<file path="src/rtl/arc_mem_pkg.sv">
// Shared types for the MEM-stage data-memory access unit.
//   mem_size_e   : access size encoding from EX/MEM (3 is reserved, handled as word)
//   dmem_state_e : access FSM states
//   dmem_req_t   : latched bus request held stable while waiting for ack
package arc_mem_pkg;

  typedef enum logic [1:0] {SZ_BYTE, SZ_HALF, SZ_WORD} mem_size_e;
  typedef enum logic [1:0] {ST_IDLE, ST_REQ, ST_DONE} dmem_state_e;

  localparam logic [3:0] BE_ALL = 4'hF;

  typedef struct packed {
    logic        we;
    logic [31:0] addr;
    logic [31:0] wdata;
    logic [3:0]  be;
  } dmem_req_t;

endpackage

</file>
<file path="src/rtl/dmem_access_if.sv">
// Data-memory req/ack bus.
//   master (access unit): drives req, we, addr, wdata, be; receives ack, rdata
//   slave  (memory)     : the reverse
// rdata is valid in the same cycle as ack for loads.
interface dmem_access_if;
  logic        req;
  logic        we;
  logic [31:0] addr;
  logic [31:0] wdata;
  logic [3:0]  be;
  logic        ack;
  logic [31:0] rdata;

  modport master (output req, we, addr, wdata, be, input ack, rdata);
  modport slave  (input req, we, addr, wdata, be, output ack, rdata);
endinterface

</file>
<file path="src/rtl/dmem_store_align.sv">
// Combinational store-lane steering and alignment check.
//   size     : access size (0 byte, 1 half, 2/3 word)
//   addr_lo  : effective address bits [1:0]
//   storeval : register value to store
//   wdata    : value replicated across the lanes the size covers
//   be       : little-endian byte enables for the addressed lanes
//   misalign : half on odd address, or word on non-word-aligned address
module dmem_store_align
  import arc_mem_pkg::*;
(
  input  logic [1:0]  size,
  input  logic [1:0]  addr_lo,
  input  logic [31:0] storeval,
  output logic [31:0] wdata,
  output logic [3:0]  be,
  output logic        misalign
);

  always_comb begin
    wdata    = storeval;
    be       = BE_ALL;
    misalign = 1'b0;
    case (size)
      SZ_BYTE: begin
        wdata = {4{storeval[7:0]}};
        be    = 4'b0001 << addr_lo;
      end
      SZ_HALF: begin
        wdata    = {2{storeval[15:0]}};
        be       = addr_lo[1] ? 4'b1100 : 4'b0011;
        misalign = addr_lo[0];
      end
      // word and the reserved encoding
      default: misalign = |addr_lo;
    endcase
  end

endmodule

</file>
<file path="src/rtl/dmem_access.sv">
// MEM-stage data-memory access unit.
// Issues one load/store per instruction over the dmem req/ack bus, stalls the
// front of the pipeline until it retires, and presents the raw read word to MEM/WB.
// Ports:
//   i_clk, i_rst            : clock, synchronous active-high reset
//   i_data_alures           : effective address
//   i_data_storeval         : store value
//   i_con_Mmemread/write    : load / store in MEM (both set = load)
//   i_con_Msize             : access size
//   i_con_Mregwrite         : regwrite from EX/MEM
//   o_con_Mregwrite         : regwrite to MEM/WB, squashed while stalled/faulted
//   o_data_memout           : captured read word
//   o_stall                 : pipeline freeze
//   o_excp_misalign         : misaligned access flag
//   o_err_timeout           : timeout abort pulse
//   dmem                    : memory bus (master side)
// Build option: DMEM_TIMEOUT_EN adds a REQ watchdog that aborts after
// TIMEOUT_CYCLES cycles without ack and returns ERR_WORD.
module dmem_access
  import arc_mem_pkg::*;
#(
  parameter int          TIMEOUT_CYCLES = 256,
  parameter logic [31:0] ERR_WORD       = 32'hDEAD_BEEF
) (
  input  logic        i_clk,
  input  logic        i_rst,
  input  logic [31:0] i_data_alures,
  input  logic [31:0] i_data_storeval,
  input  logic        i_con_Mmemread,
  input  logic        i_con_Mmemwrite,
  input  logic [1:0]  i_con_Msize,
  input  logic        i_con_Mregwrite,
  output logic        o_con_Mregwrite,
  output logic [31:0] o_data_memout,
  output logic        o_stall,
  output logic        o_excp_misalign,
  output logic        o_err_timeout,
  dmem_access_if.master dmem
);

  dmem_state_e state, state_nxt;
  dmem_req_t   req_q;
  logic        req_vld;
  logic [31:0] rdata_q;
  logic [31:0] st_wdata;
  logic [3:0]  st_be;
  logic        misalign;
  logic        op;
  logic        tmo_hit;

  assign op = i_con_Mmemread | i_con_Mmemwrite;

  dmem_store_align u_align (
    .size     (i_con_Msize),
    .addr_lo  (i_data_alures[1:0]),
    .storeval (i_data_storeval),
    .wdata    (st_wdata),
    .be       (st_be),
    .misalign (misalign)
  );

`ifdef DMEM_TIMEOUT_EN
  localparam int CW = $clog2(TIMEOUT_CYCLES + 1);
  logic [CW-1:0] cnt;
  logic          err_q;

  assign tmo_hit       = (state == ST_REQ) && !dmem.ack && (cnt == CW'(TIMEOUT_CYCLES - 1));
  assign o_err_timeout = err_q;

  // Counts cycles spent in REQ; the abort pulse lands in the DONE cycle.
  always_ff @(posedge i_clk) begin
    if (i_rst) begin
      cnt   <= '0;
      err_q <= 1'b0;
    end else begin
      cnt   <= (state == ST_REQ) ? cnt + 1'b1 : '0;
      err_q <= tmo_hit;
    end
  end
`else
  logic [31:0] unused_cfg;
  assign unused_cfg    = 32'(TIMEOUT_CYCLES) ^ ERR_WORD;
  assign tmo_hit       = 1'b0;
  assign o_err_timeout = 1'b0;
`endif

  always_ff @(posedge i_clk) begin
    if (i_rst) state <= ST_IDLE;
    else       state <= state_nxt;
  end

  always_comb begin
    state_nxt       = state;
    o_stall         = 1'b0;
    o_excp_misalign = 1'b0;
    case (state)
      ST_IDLE: begin
        if (op) begin
          if (misalign) begin
            o_excp_misalign = 1'b1;
          end else begin
            o_stall   = 1'b1;
            state_nxt = ST_REQ;
          end
        end
      end
      ST_REQ: begin
        o_stall = 1'b1;
        if (dmem.ack || tmo_hit) state_nxt = ST_DONE;
      end
      ST_DONE: state_nxt = ST_IDLE;
      default: state_nxt = ST_IDLE;
    endcase
  end

  // A faulted access never writes back; o_err_timeout is only high in DONE.
  assign o_con_Mregwrite = i_con_Mregwrite & ~o_stall & ~o_excp_misalign & ~o_err_timeout;

  always_ff @(posedge i_clk) begin
    if (i_rst) begin
      req_vld <= 1'b0;
      req_q   <= '0;
      rdata_q <= '0;
    end else begin
      case (state)
        ST_IDLE: begin
          if (op && !misalign) begin
            req_vld    <= 1'b1;
            // memread wins when both are set
            req_q.we    <= ~i_con_Mmemread;
            req_q.addr  <= {i_data_alures[31:2], 2'b00};
            req_q.wdata <= i_con_Mmemread ? 32'h0 : st_wdata;
            req_q.be    <= i_con_Mmemread ? BE_ALL : st_be;
          end
        end
        ST_REQ: begin
          if (dmem.ack) begin
            req_vld <= 1'b0;
            if (!req_q.we) rdata_q <= dmem.rdata;
          end else if (tmo_hit) begin
            req_vld <= 1'b0;
            rdata_q <= ERR_WORD;
          end
        end
        default: ;
      endcase
    end
  end

  assign dmem.req      = req_vld;
  assign dmem.we       = req_q.we;
  assign dmem.addr     = req_q.addr;
  assign dmem.wdata    = req_q.wdata;
  assign dmem.be       = req_q.be;
  assign o_data_memout = rdata_q;

endmodule

</file>
<file path="src/flat_wrapper.sv">
// flat-port wrapper written by rule: the top's interface ports become plain ports
module dmem_access_flat import arc_mem_pkg::*;
#(
  parameter int          TIMEOUT_CYCLES = 256,
  parameter logic [31:0] ERR_WORD       = 32'hDEAD_BEEF
)
  (i_clk, i_rst, i_data_alures, i_data_storeval, i_con_Mmemread, i_con_Mmemwrite, i_con_Msize, i_con_Mregwrite, o_con_Mregwrite, o_data_memout, o_stall, o_excp_misalign, o_err_timeout, dmem_req, dmem_we, dmem_addr, dmem_wdata, dmem_be, dmem_ack, dmem_rdata);
  dmem_access_if dmem_i ();
  input  logic i_clk;
  input  logic i_rst;
  input  logic [31:0] i_data_alures;
  input  logic [31:0] i_data_storeval;
  input  logic i_con_Mmemread;
  input  logic i_con_Mmemwrite;
  input  logic [1:0] i_con_Msize;
  input  logic i_con_Mregwrite;
  output logic o_con_Mregwrite;
  output logic [31:0] o_data_memout;
  output logic o_stall;
  output logic o_excp_misalign;
  output logic o_err_timeout;
  output wire logic [$bits(dmem_i.req)-1:0] dmem_req;
  output wire logic [$bits(dmem_i.we)-1:0] dmem_we;
  output wire logic [$bits(dmem_i.addr)-1:0] dmem_addr;
  output wire logic [$bits(dmem_i.wdata)-1:0] dmem_wdata;
  output wire logic [$bits(dmem_i.be)-1:0] dmem_be;
  input wire logic [$bits(dmem_i.ack)-1:0] dmem_ack;
  input wire logic [$bits(dmem_i.rdata)-1:0] dmem_rdata;
  assign dmem_req = dmem_i.req;
  assign dmem_we = dmem_i.we;
  assign dmem_addr = dmem_i.addr;
  assign dmem_wdata = dmem_i.wdata;
  assign dmem_be = dmem_i.be;
  assign dmem_i.ack = dmem_ack;
  assign dmem_i.rdata = dmem_rdata;
  dmem_access #(.TIMEOUT_CYCLES(TIMEOUT_CYCLES), .ERR_WORD(ERR_WORD)) u_core (.i_clk(i_clk), .i_rst(i_rst), .i_data_alures(i_data_alures), .i_data_storeval(i_data_storeval), .i_con_Mmemread(i_con_Mmemread), .i_con_Mmemwrite(i_con_Mmemwrite), .i_con_Msize(i_con_Msize), .i_con_Mregwrite(i_con_Mregwrite), .o_con_Mregwrite(o_con_Mregwrite), .o_data_memout(o_data_memout), .o_stall(o_stall), .o_excp_misalign(o_excp_misalign), .o_err_timeout(o_err_timeout), .dmem(dmem_i));
endmodule
</file>
<file path="config.mk">
export PLATFORM = asap7
export DESIGN_NAME = dmem_access_flat
export DESIGN_NICKNAME = d
export VERILOG_FILES = /design/src/rtl/arc_mem_pkg.sv /design/src/rtl/dmem_access_if.sv /design/src/rtl/dmem_store_align.sv /design/src/rtl/dmem_access.sv /design/src/flat_wrapper.sv
export SDC_FILE = /design/constraint.sdc
export NUM_CORES = 1
export LEC_CHECK = 0
export BUFFER_PORTS_ARGS = -buffer_cell BUFx2_ASAP7_75t_R
export CAP_MARGIN = 20
export CORE_ASPECT_RATIO = 0.6
export CORE_MARGIN = 1.5
export CORE_UTILIZATION = 47
export CORNER = BC
export DETAILED_ROUTE_END_ITERATION = 7
export GPL_TIMING_DRIVEN = 0
export PLACE_DENSITY = 0.78
export SLEW_MARGIN = 20
export SYNTH_ARGS = -nofsm -noshare
export SYNTH_HDL_FRONTEND = slang
export SYNTH_SLANG_ARGS = --single-unit
</file>
<file path="constraint.sdc">
# times in ps, capacitances in fF
create_clock -name i_clk -period 375 [get_ports i_clk]
set_clock_uncertainty 15 [all_clocks]
set_input_delay 75 -clock i_clk [delete_from_list [all_inputs] [get_ports i_clk]]
set_output_delay 75 -clock i_clk [all_outputs]
set_load 2 [all_outputs]
</file>
==> impl_metrics.yaml, run 1 <==
worst_setup_path:
  r2r_end: "u_core.dmem.be[1]"
  worstPathMaxFanout: 10
  arrival_ps: 237
  startpoint_type: "flop"
  worstSetupEndpointType: "output port"
  r2r_slack_ps: 179
  crit_type: "flop to output port"
  r2r_start: "u_core.state[1]"
  worstRegToRegCells: 5
  required_ps: 285
synthesis:
  synth_top_area_share_pct: 44.4
  synthCells: 550
  avgSynthCellArea_um2: 0.122
  yosys.area.top_type: "DFFHQNx1"
  yosysSeqAreaShare_pct: 44.4
  ys_seq_elements: 102
  synth_area_um2: 67.0
  synthDistinctLibCells: 16
  synthTopCellsByArea: "DFFHQNx1 (44%), OA211x2 (16%), INVx1 (7.1%)"
  ys_warn_count: 1
floorplanning:
  die_h_um: 12.2
  start_util_pct: 48.8
  num_io_pins: 210
  die_area_um2: 225
  coreArea_um2: 137
  placementRows: 33
  die_w_um: 18.4
cells_and_area:
  antenna_cells: 0
  layout.nets: 871
  area_growth_pct: 28.7
  layout_common_cells: "BUFx2 (241), INVx1 (109), DFFHQNx1 (102)"
  drive_above_1_share_pct: 57.4
  nFillCells: 781
  final-seq-area_um2: 29.7
  multi_input_area_um2: 29.0
  fin_cells: 838
  final_common_cell: "BUFx2"
flow_run:
  cap_violations: 0
placed_design:
  dp_hpwl_um: 1540
  gp_congestion: 0.569
  io_buffers: 204
  placed_cells: 822
clocking:
  clock_latency_ps: 49
  numCtsBuffers: 9
  cts_tree: "built"
  ctsHoldBuffers: 0
  postCtsSetupBuffers: 0
  cts.reportedPaths.clkPinSlew_ps: 22
  clock_path_buffers: 2
  cts_sinks: 102
  htreeDepth: 3
  cts-resized-gates: 0
  clockRootBuffer: "BUFx4"
hold_path:
  whs_path_depth: 2
  hold_class: "input pin to flop"
  worstHoldStart: "dmem_rdata[4]"
  hold_end: "u_core.o_data_memout[4]"
routing:
  detail-route-antenna-nets: 0
  wl_m4_um: 270
  wl_m3_um: 771
  wirelength_um: 1870
  drtPass1Iterations: 3
  routed-via-count: 5681
  drtIter0Drc: 68
  drc: 0
  drt-m2-wl_um: 678
  viasPerCell: 6.78
  avgRoutedWirePerCell_um: 2.23
timing:
  hold_ws_ps: 28.1
  setup_viol_count_final: 0
  finalSetupTns_ps: 0
  drv_slew: 0
  tightest_slew_ps: 59.0
  hold_violations: 0
  fmax_mhz: 3060
  slew_headroom_pct: 81.6
  finalCritPeriodShare_pct: 87.1
  fin_crit_ps: 327
  rsz0062_at_grt: "no"
power_and_ir_drop:
  p_leak_uw: 0.0548
  vdd_drop_max_uv: 3170
  p_per_area_nw_per_um2: 11900
grt:
  grt_use_total_pct: 9.75
  grt_pass1_wl_um: 2820
  grt_pass1_vias: 5546
  grt_max_degree: 16
  grt_overflow: 0
run_status:
  status: "complete, no violations"
report_power, final:
group | switching [µW] | total, µW | leakage, µW | internal [µW]
Clock | 136 | 298 | 0.00204 | 163
Sequential | 14.8 | 473 | 0.0166 | 458
Combinational | 120 | 252 | 0.0362 | 131
metrics by stage:
| step | cell area (µm²) | worst slack (ps) | utilization [%] | total power [µW] |
|---|---|---|---|---|
| after floorplan | 67.1 | 98.3 | - | 654 |
| after global placement | 83.8 | 61.4 | 61.1 | 737 |
| after detailed placement | 83.8 | 59.8 | 61.1 | 741 |
| after CTS | 86.2 | 49.2 | 62.9 | 1030 |
| after global routing | 86.2 | 40.3 | 62.9 | 1050 |
| final | 86.2 | 48.4 | 62.9 | 1020 |
worst max-delay path by stage:
stage	from	endpoint	slack, ps
3_3_place_gp	i_con_Mmemread	o_stall	61
5_1_grt	u_core.state[1]	o_stall	40
3_5_place_dp	i_con_Mmemread	o_stall	60
4_1_cts	u_core.state[1]	o_stall	49
6_report	u_core.state[1]	o_stall	48
2_1_floorplan	i_data_alures[1]	o_stall	98
cells in the mapped netlist, drive strengths merged:
library cell,instances
INV,109
DFFHQN,102
OA211,93
AO21,50
BUF,45
NAND2,33
OA21,30
OR2,30
AND2,25
NOR2,12
AND3,11
OR4,5
AOI21,3
OAI21,1
TIELO,1
critical path, cell delays in order, from the launching register on:
cell and delay [ps]:
DFFHQNx1 48, OA211x2 36, OA21x2 19, BUFx3 22
BUFx2 25, AO21x1 19, BUFx2 15
sequential cells by signal, summed over array words and instances, names as in the netlist:
register,count
u_core.dmem.req,1
u_core.dmem.addr,30
u_core.dmem.we,1
u_core.o_data_memout,32
u_core.state,2
u_core.dmem.be,4
u_core.dmem.wdata,32
logic make-up after synthesis:
family	Yosys count	synth area share, %
other	1	0.0653
buffers and inverters	154	12.3
flip-flops	102	44.4
AND/OR/NAND/NOR	116	15.3
AO/OA/AOI/OAI	177	28.0
cell type report:
type | count | share of cell area, %
flip-flops and latches | 102 | 34.5
well taps | 66 | 2.23
inverters | 109 | 5.53
repair buffers | 204 | 17.3
multi-input cells | 293 | 33.6
tie cells | 3 | 0.152
plain buffers | 45 | 3.99
clock buffers | 16 | 2.74
routing by layer:
metal	up-vias	GRT usage (%)
M2	2856	20.8
M6	0	0
M4	143	5.44
M1	2220	-
M3	460	17.5
M5	2	4.45
M7	-	0
Power figures use the tool's default switching activity.
==> run 2: changes to the inputs <==
--- a/config.mk
+++ b/config.mk
@@ -5,6 +5,7 @@
 export SDC_FILE = /design/constraint.sdc
 export NUM_CORES = 1
 export LEC_CHECK = 0
+export ABC_AREA = 1
 export BUFFER_PORTS_ARGS = -buffer_cell BUFx2_ASAP7_75t_R
 export CAP_MARGIN = 20
 export CORE_ASPECT_RATIO = 0.6
@@ -13,7 +14,7 @@
 export CORNER = BC
 export DETAILED_ROUTE_END_ITERATION = 7
 export GPL_TIMING_DRIVEN = 0
-export PLACE_DENSITY = 0.78
+export PLACE_DENSITY = 0.76
 export SLEW_MARGIN = 20
 export SYNTH_ARGS = -nofsm -noshare
 export SYNTH_HDL_FRONTEND = slang
==> run 2 against run 1 <==
Effect of this change:
- largest power group unchanged
- sequential power shrank 4%
- flip-flop and latch count stayed put
- cell area rose by 9.5%
==> impl_metrics.yaml, run 2 <==
run_status:
  status: "complete, no violations"
synthesis:
  yosys.area.top_type: "DFFHQNx1"
  synth-main-ff-cell: "DFFHQNx1"
  avgSynthCellArea_um2: 0.125
  synth_area_um2: 75.7
  async_reset_ff_share_pct: 0
  synth_top_area_share_pct: 39.3
  yosysSeqAreaShare_pct: 39.3
  synth.most_common_cell: "NAND2x1"
  synthTopCellsByCount: "NAND2x1 (147), AOI21x1 (111), INVx1 (110), DFFHQNx1 (102), OAI21x1 (40)"
  synthDistinctLibCells: 23
  ys_warn_count: 1
  synthTopCellsByArea: "DFFHQNx1 (39%), AOI21x1 (17%), NAND2x1 (17%)"
  synthCells: 605
  ys_seq_elements: 102
timing:
  finalCritPeriodShare_pct: 87.3
  slew_headroom_pct: 78.7
  fin_crit_ps: 327
  drv_slew: 0
  fmax_mhz: 3060
  tightest_slew_ps: 68.1
  finalSetupTns_ps: 0
  rsz0062_at_grt: "no"
  hold_violations: 0
  setup_viol_count_final: 0
worst_setup_path:
  path_cells: "BUFx4f -> NOR2x2 -> OAI21x1 -> NOR2x2 -> INVx2 -> BUFx12f -> BUFx12f -> NAND2x1 -> BUFx2"
  cp_slowest_cell: "OAI21x1"
  r2r_start: "u_core.state[0]"
  critical-path-max-stage-delay_ps: 27
  startpoint_type: "input pin"
  r2r_slack_ps: 176
  r2r_end: "u_core.dmem.addr[27]"
  worstRegToRegCells: 8
  arrival_ps: 237
  worstSetupEndpointType: "output port"
  worstSetupEndpoint: "o_stall"
  required_ps: 285
  crit_type: "input pin to output port"
  critPathLaunch: "i_con_Msize[1]"
  worstPathMaxFanout: 10
clocking:
  cts-resized-gates: 0
  cts_tree: "built"
  clock_path_buffers: 2
  clock_latency_ps: 50
  numCtsBuffers: 9
  cts_sinks: 102
  postCtsSetupBuffers: 0
  clockRootBuffer: "BUFx4"
  cts.reportedPaths.clkPinSlew_ps: 25
  ctsHoldBuffers: 0
  htreeDepth: 3
hold_path:
  whs_path_depth: 3
  hold_class: "input pin to flop"
grt:
  m4_usage_pct: 4.85
  grt_busiest_layer: "M2"
  grt_overflow: 0
  grt_pass1_wl_um: 2870
  grt_max_degree: 19
  use_m2_pct: 21.6
  grtUsagem3_pct: 14.5
  grt_pass1_vias: 5423
  grt_use_total_pct: 8.96
cells_and_area:
  finalInstanceArea_um2: 94.4
  final_common_cell: "BUFx2"
  antenna_cells: 0
  drive_above_1_share_pct: 34.4
  layout.nets: 924
  area_growth_pct: 24.7
  layout_common_cells: "BUFx2 (223), NAND2x1 (147), AOI21x1 (111)"
power_and_ir_drop:
  p_total_uw: 954
  intPower_uw: 639
  combPwrFrac_pct: 25.6
  sw_frac_of_total_pct: 33.0
  seqPwrFrac_pct: 47.7
  clockPowerShare_pct: 26.7
  p_leak_uw: 0.0573
  vdd_drop_max_uv: 3370
  power.net_switching_uw: 315
  p_per_area_nw_per_um2: 10100
floorplanning:
  die_area_um2: 249
  die_h_um: 12.8
  coreArea_um2: 155
  start_util_pct: 48.9
  placementRows: 35
  die_w_um: 19.4
  num_io_pins: 210
routing:
  avgRoutedWirePerCell_um: 2.09
  drc: 0
  wirelength_um: 1870
  drtIter0Drc: 95
  viasPerCell: 6.43
  detail-route-antenna-nets: 0
  drtPass1Iterations: 3
  routed-via-count: 5757
placed_design:
  dp_hpwl_um: 1540
  io_buffers: 202
  place_area_um2: 92.5
  gp_congestion: 0.547
flow_run:
  cap_violations: 0
## run 2: cell count changes in the layout (fill, tap and decap cells not counted), moves of 8 or more
cell	before	now
BUFx2	241	223
AO21x1	50	11
AND3x1	11	2
NAND2x1	33	147
NAND2x2	0	8
OAI21x1	1	40
AOI21x1	3	111
OR2x2	30	0
OA211x2	93	0
OA21x2	30	3
BUFx3	11	3
AND2x2	25	13
## run 2: per-layer routing
metal | wire length, µm | vias to the layer above
M3 | 724 | 408
M6 | 0 | 0
M7 | 0 | -
M4 | 233 | 134
M5 | 133 | 0
M1 | - | 2272
M2 | 780 | 2943
## run 2: how the worst min path moves through the flow
stage / start / endpoint / slack (ps)
finish: dmem_rdata[31] / u_core.o_data_memout[31] / 20
CTS: dmem_rdata[11] / u_core.o_data_memout[11] / 19
global route: dmem_rdata[31] / u_core.o_data_memout[31] / 18
global placement: u_core.o_data_memout[28] / u_core.o_data_memout[28] / 21
detailed placement: u_core.o_data_memout[5] / u_core.o_data_memout[5] / 21
floorplan: u_core.o_data_memout[0] / u_core.o_data_memout[0] / 20
## run 2: worst max-delay path, delay by kind of cell
family | cells | cell delay, ps
AO/OA/AOI/OAI | 1 | 27
buffers and inverters | 5 | 79
AND/OR/NAND/NOR | 3 | 44
## run 2: through the flow
step	instances	hold slack, ps	util (%)	setup WS [ps]
final	895	20.4	61.1	47.8
after CTS	895	19.2	61.1	50.4
after floorplan	607	20.1	-	79.4
after detailed placement	879	21.2	59.8	50.7
after global placement	879	20.9	59.8	50.7
after global routing	895	18.0	61.1	39.8
## run 2: power groups by stage
stage / combinational, µW / sequential (µW) / clock, µW
2_1_floorplan: 170 / 470 / 0
3_3_place_gp: 243 / 471 / 0
3_5_place_dp: 245 / 471 / 0
4_1_cts: 246 / 455 / 257
5_1_grt: 256 / 456 / 270
6_report: 245 / 455 / 255
## run 2: layout make-up
| cell class | count | area [µm²] |
|---|---|---|
| plain buffers | 39 | 4.52 |
| clock buffers | 11 | 1.27 |
| clock inverters | 5 | 0.598 |
| fillers | 869 | 60.2 |
| inverters | 111 | 4.87 |
| multi-input cells | 352 | 36.5 |
| flip-flops and latches | 102 | 29.7 |
| well taps | 70 | 2.04 |
| tie cells | 3 | 0.131 |
| repair buffers | 202 | 14.7 |
## run 2: cell families (layout without fill, tap and decap cells)
logic type             after synthesis  in the layout  synth area share (%)
AOI/OAI and AO/OA                  167            167                  25.4
and+or+nand+nor                    185            185                  22.8
DFF                                102            102                  39.3
buffers and inverters              150            368                  12.4
other                                1              3                0.0578
==> run 3: changes to the inputs <==
--- a/config.mk
+++ b/config.mk
@@ -13,7 +13,6 @@
 export CORE_UTILIZATION = 47
 export CORNER = BC
 export DETAILED_ROUTE_END_ITERATION = 7
-export GPL_TIMING_DRIVEN = 0
 export PLACE_DENSITY = 0.76
 export SLEW_MARGIN = 20
 export SYNTH_ARGS = -nofsm -noshare
==> run 3 against run 2 <==
Effect of this change:
- sequential power barely moved
- worst setup slack better by 27 ps
- clock power up 16%
- count of clock-buffer cells in the layout grew 1
==> impl_metrics.yaml, run 3 (synthesized netlist as in run 2, its figures left out) <==
run_status:
  status: "complete, no violations"
clocking:
  postCtsSetupBuffers: 0
  cts_tree: "built"
  clock_path_buffers: 2
  numCtsBuffers: 9
  clock_latency_ps: 50
  htreeDepth: 3
  clockRootBuffer: "BUFx4"
  cts-resized-gates: 0
  ctsHoldBuffers: 0
  cts.reportedPaths.clkPinSlew_ps: 26
  cts_sinks: 102
routing:
  drc: 0
  drtPass1Iterations: 3
  avgRoutedWirePerCell_um: 2.06
  detail-route-antenna-nets: 0
  drtIter0Drc: 100
  routed-via-count: 5615
  viasPerCell: 6.48
  wirelength_um: 1790
timing:
  tightest_slew_ps: 188
  fmax_mhz: 3330
  slew_headroom_pct: 41.1
  fin_crit_ps: 300
  hold_violations: 0
  setup_viol_count_final: 0
  drv_slew: 0
  finalSetupTns_ps: 0
  finalCritPeriodShare_pct: 80.1
  setup_ws_ps: 74.8
  hold_ws_ps: 20.1
  rsz0062_at_grt: "no"
floorplanning:
  die_area_um2: 249
  die_w_um: 19.4
  start_util_pct: 48.9
  placementRows: 35
  num_io_pins: 210
  die_h_um: 12.8
  coreArea_um2: 155
cells_and_area:
  post-route-util_pct: 59.4
  area_growth_pct: 21.3
  layout.nets: 896
  antenna_cells: 0
  drive_above_1_share_pct: 32.2
  fin_cells: 867
  layout_common_cells: "BUFx2 (206), NAND2x1 (147), AOI21x1 (111)"
  final_common_cell: "BUFx2"
flow_run:
  cap_violations: 0
placed_design:
  placed_cells: 851
  gp_congestion: 0.554
  io_buffers: 206
  dp_slack_ps: 71.6
  dp_hpwl_um: 1420
worst_setup_path:
  required_ps: 285
  worstPathMaxFanout: 10
  startpoint_type: "input pin"
  arrival_ps: 210
  worstSetupEndpointType: "output port"
  crit_type: "input pin to output port"
  worstRegToRegCells: 7
grt:
  grt_pass1_wl_um: 2830
  grt_use_total_pct: 8.79
  grt_overflow: 0
  grt_pass1_vias: 5373
  grt_max_degree: 69
power_and_ir_drop:
  p_per_area_nw_per_um2: 10700
  power.net_switching_uw: 307
  clockPowerShare_pct: 30.2
  vdd_drop_max_uv: 4560
  seqPwrFrac_pct: 46.5
  intPower_uw: 672
  sw_frac_of_total_pct: 31.3
  p_leak_uw: 0.0545
  combPwrFrac_pct: 23.3
hold_path:
  whs_path_depth: 3
  hold_class: "input pin to flop"
==> run 3: changes by cell type in the layout (fill, tap and decap cells not counted), sizes merged <==
cell,before,now
BUF,252,225
INV,116,114
CKINVDC,0,1
==> run 3: area by class of cell <==
class	instances	area, µm²
multi-input cells	352	36.6
fillers	788	62.8
tie cells	3	0.131
clock buffers	12	1.82
clock inverters	4	0.685
flip-flops and latches	102	29.7
repair buffers	213	15.9
well taps	70	2.04
inverters	111	4.87
==> run 3: worst paths after layout <==
check,endpoint,slack [ps],start
max,o_stall,75,i_con_Msize[0]
min,u_core.o_data_memout[7],20,dmem_rdata[7]
min reg2reg,u_core.o_data_memout[25],22,u_core.o_data_memout[25]
max reg2reg,u_core.dmem.addr[20],131,u_core.state[0]
==> run 3: power by group through the flow <==
stage | combinational [µW] | sequential [µW] | clock [µW]
final | 228 | 455 | 296
after global placement | 226 | 471 | 0
after floorplan | 170 | 470 | 0
after global routing | 239 | 457 | 311
after detailed placement | 228 | 472 | 0
after CTS | 229 | 455 | 299
==> run 3: per-layer routing <==
metal  vias up  GRT usage, %  wire (µm)
M3         409          14.8        707
M4         132          4.12        207
M1        2215             -          -
M5           0          3.47        130
M2        2859          21.0        741
M6           0             0          0
M7           -             0          0
==> run 3: through the flow <==
stage	area, µm²	total power [µW]
2_1_floorplan	75.8	640
3_3_place_gp	89.3	697
3_5_place_dp	89.3	700
4_1_cts	91.8	983
5_1_grt	91.8	1010
6_report	91.8	979
==> run 3: worst max-delay path, cell delays in order <==
cell and delay (ps):
BUFx2 28, NOR2x2 30, OAI21x1 27, NOR2x2 14
INVx2 10, NAND2x1 6, BUFx2 16
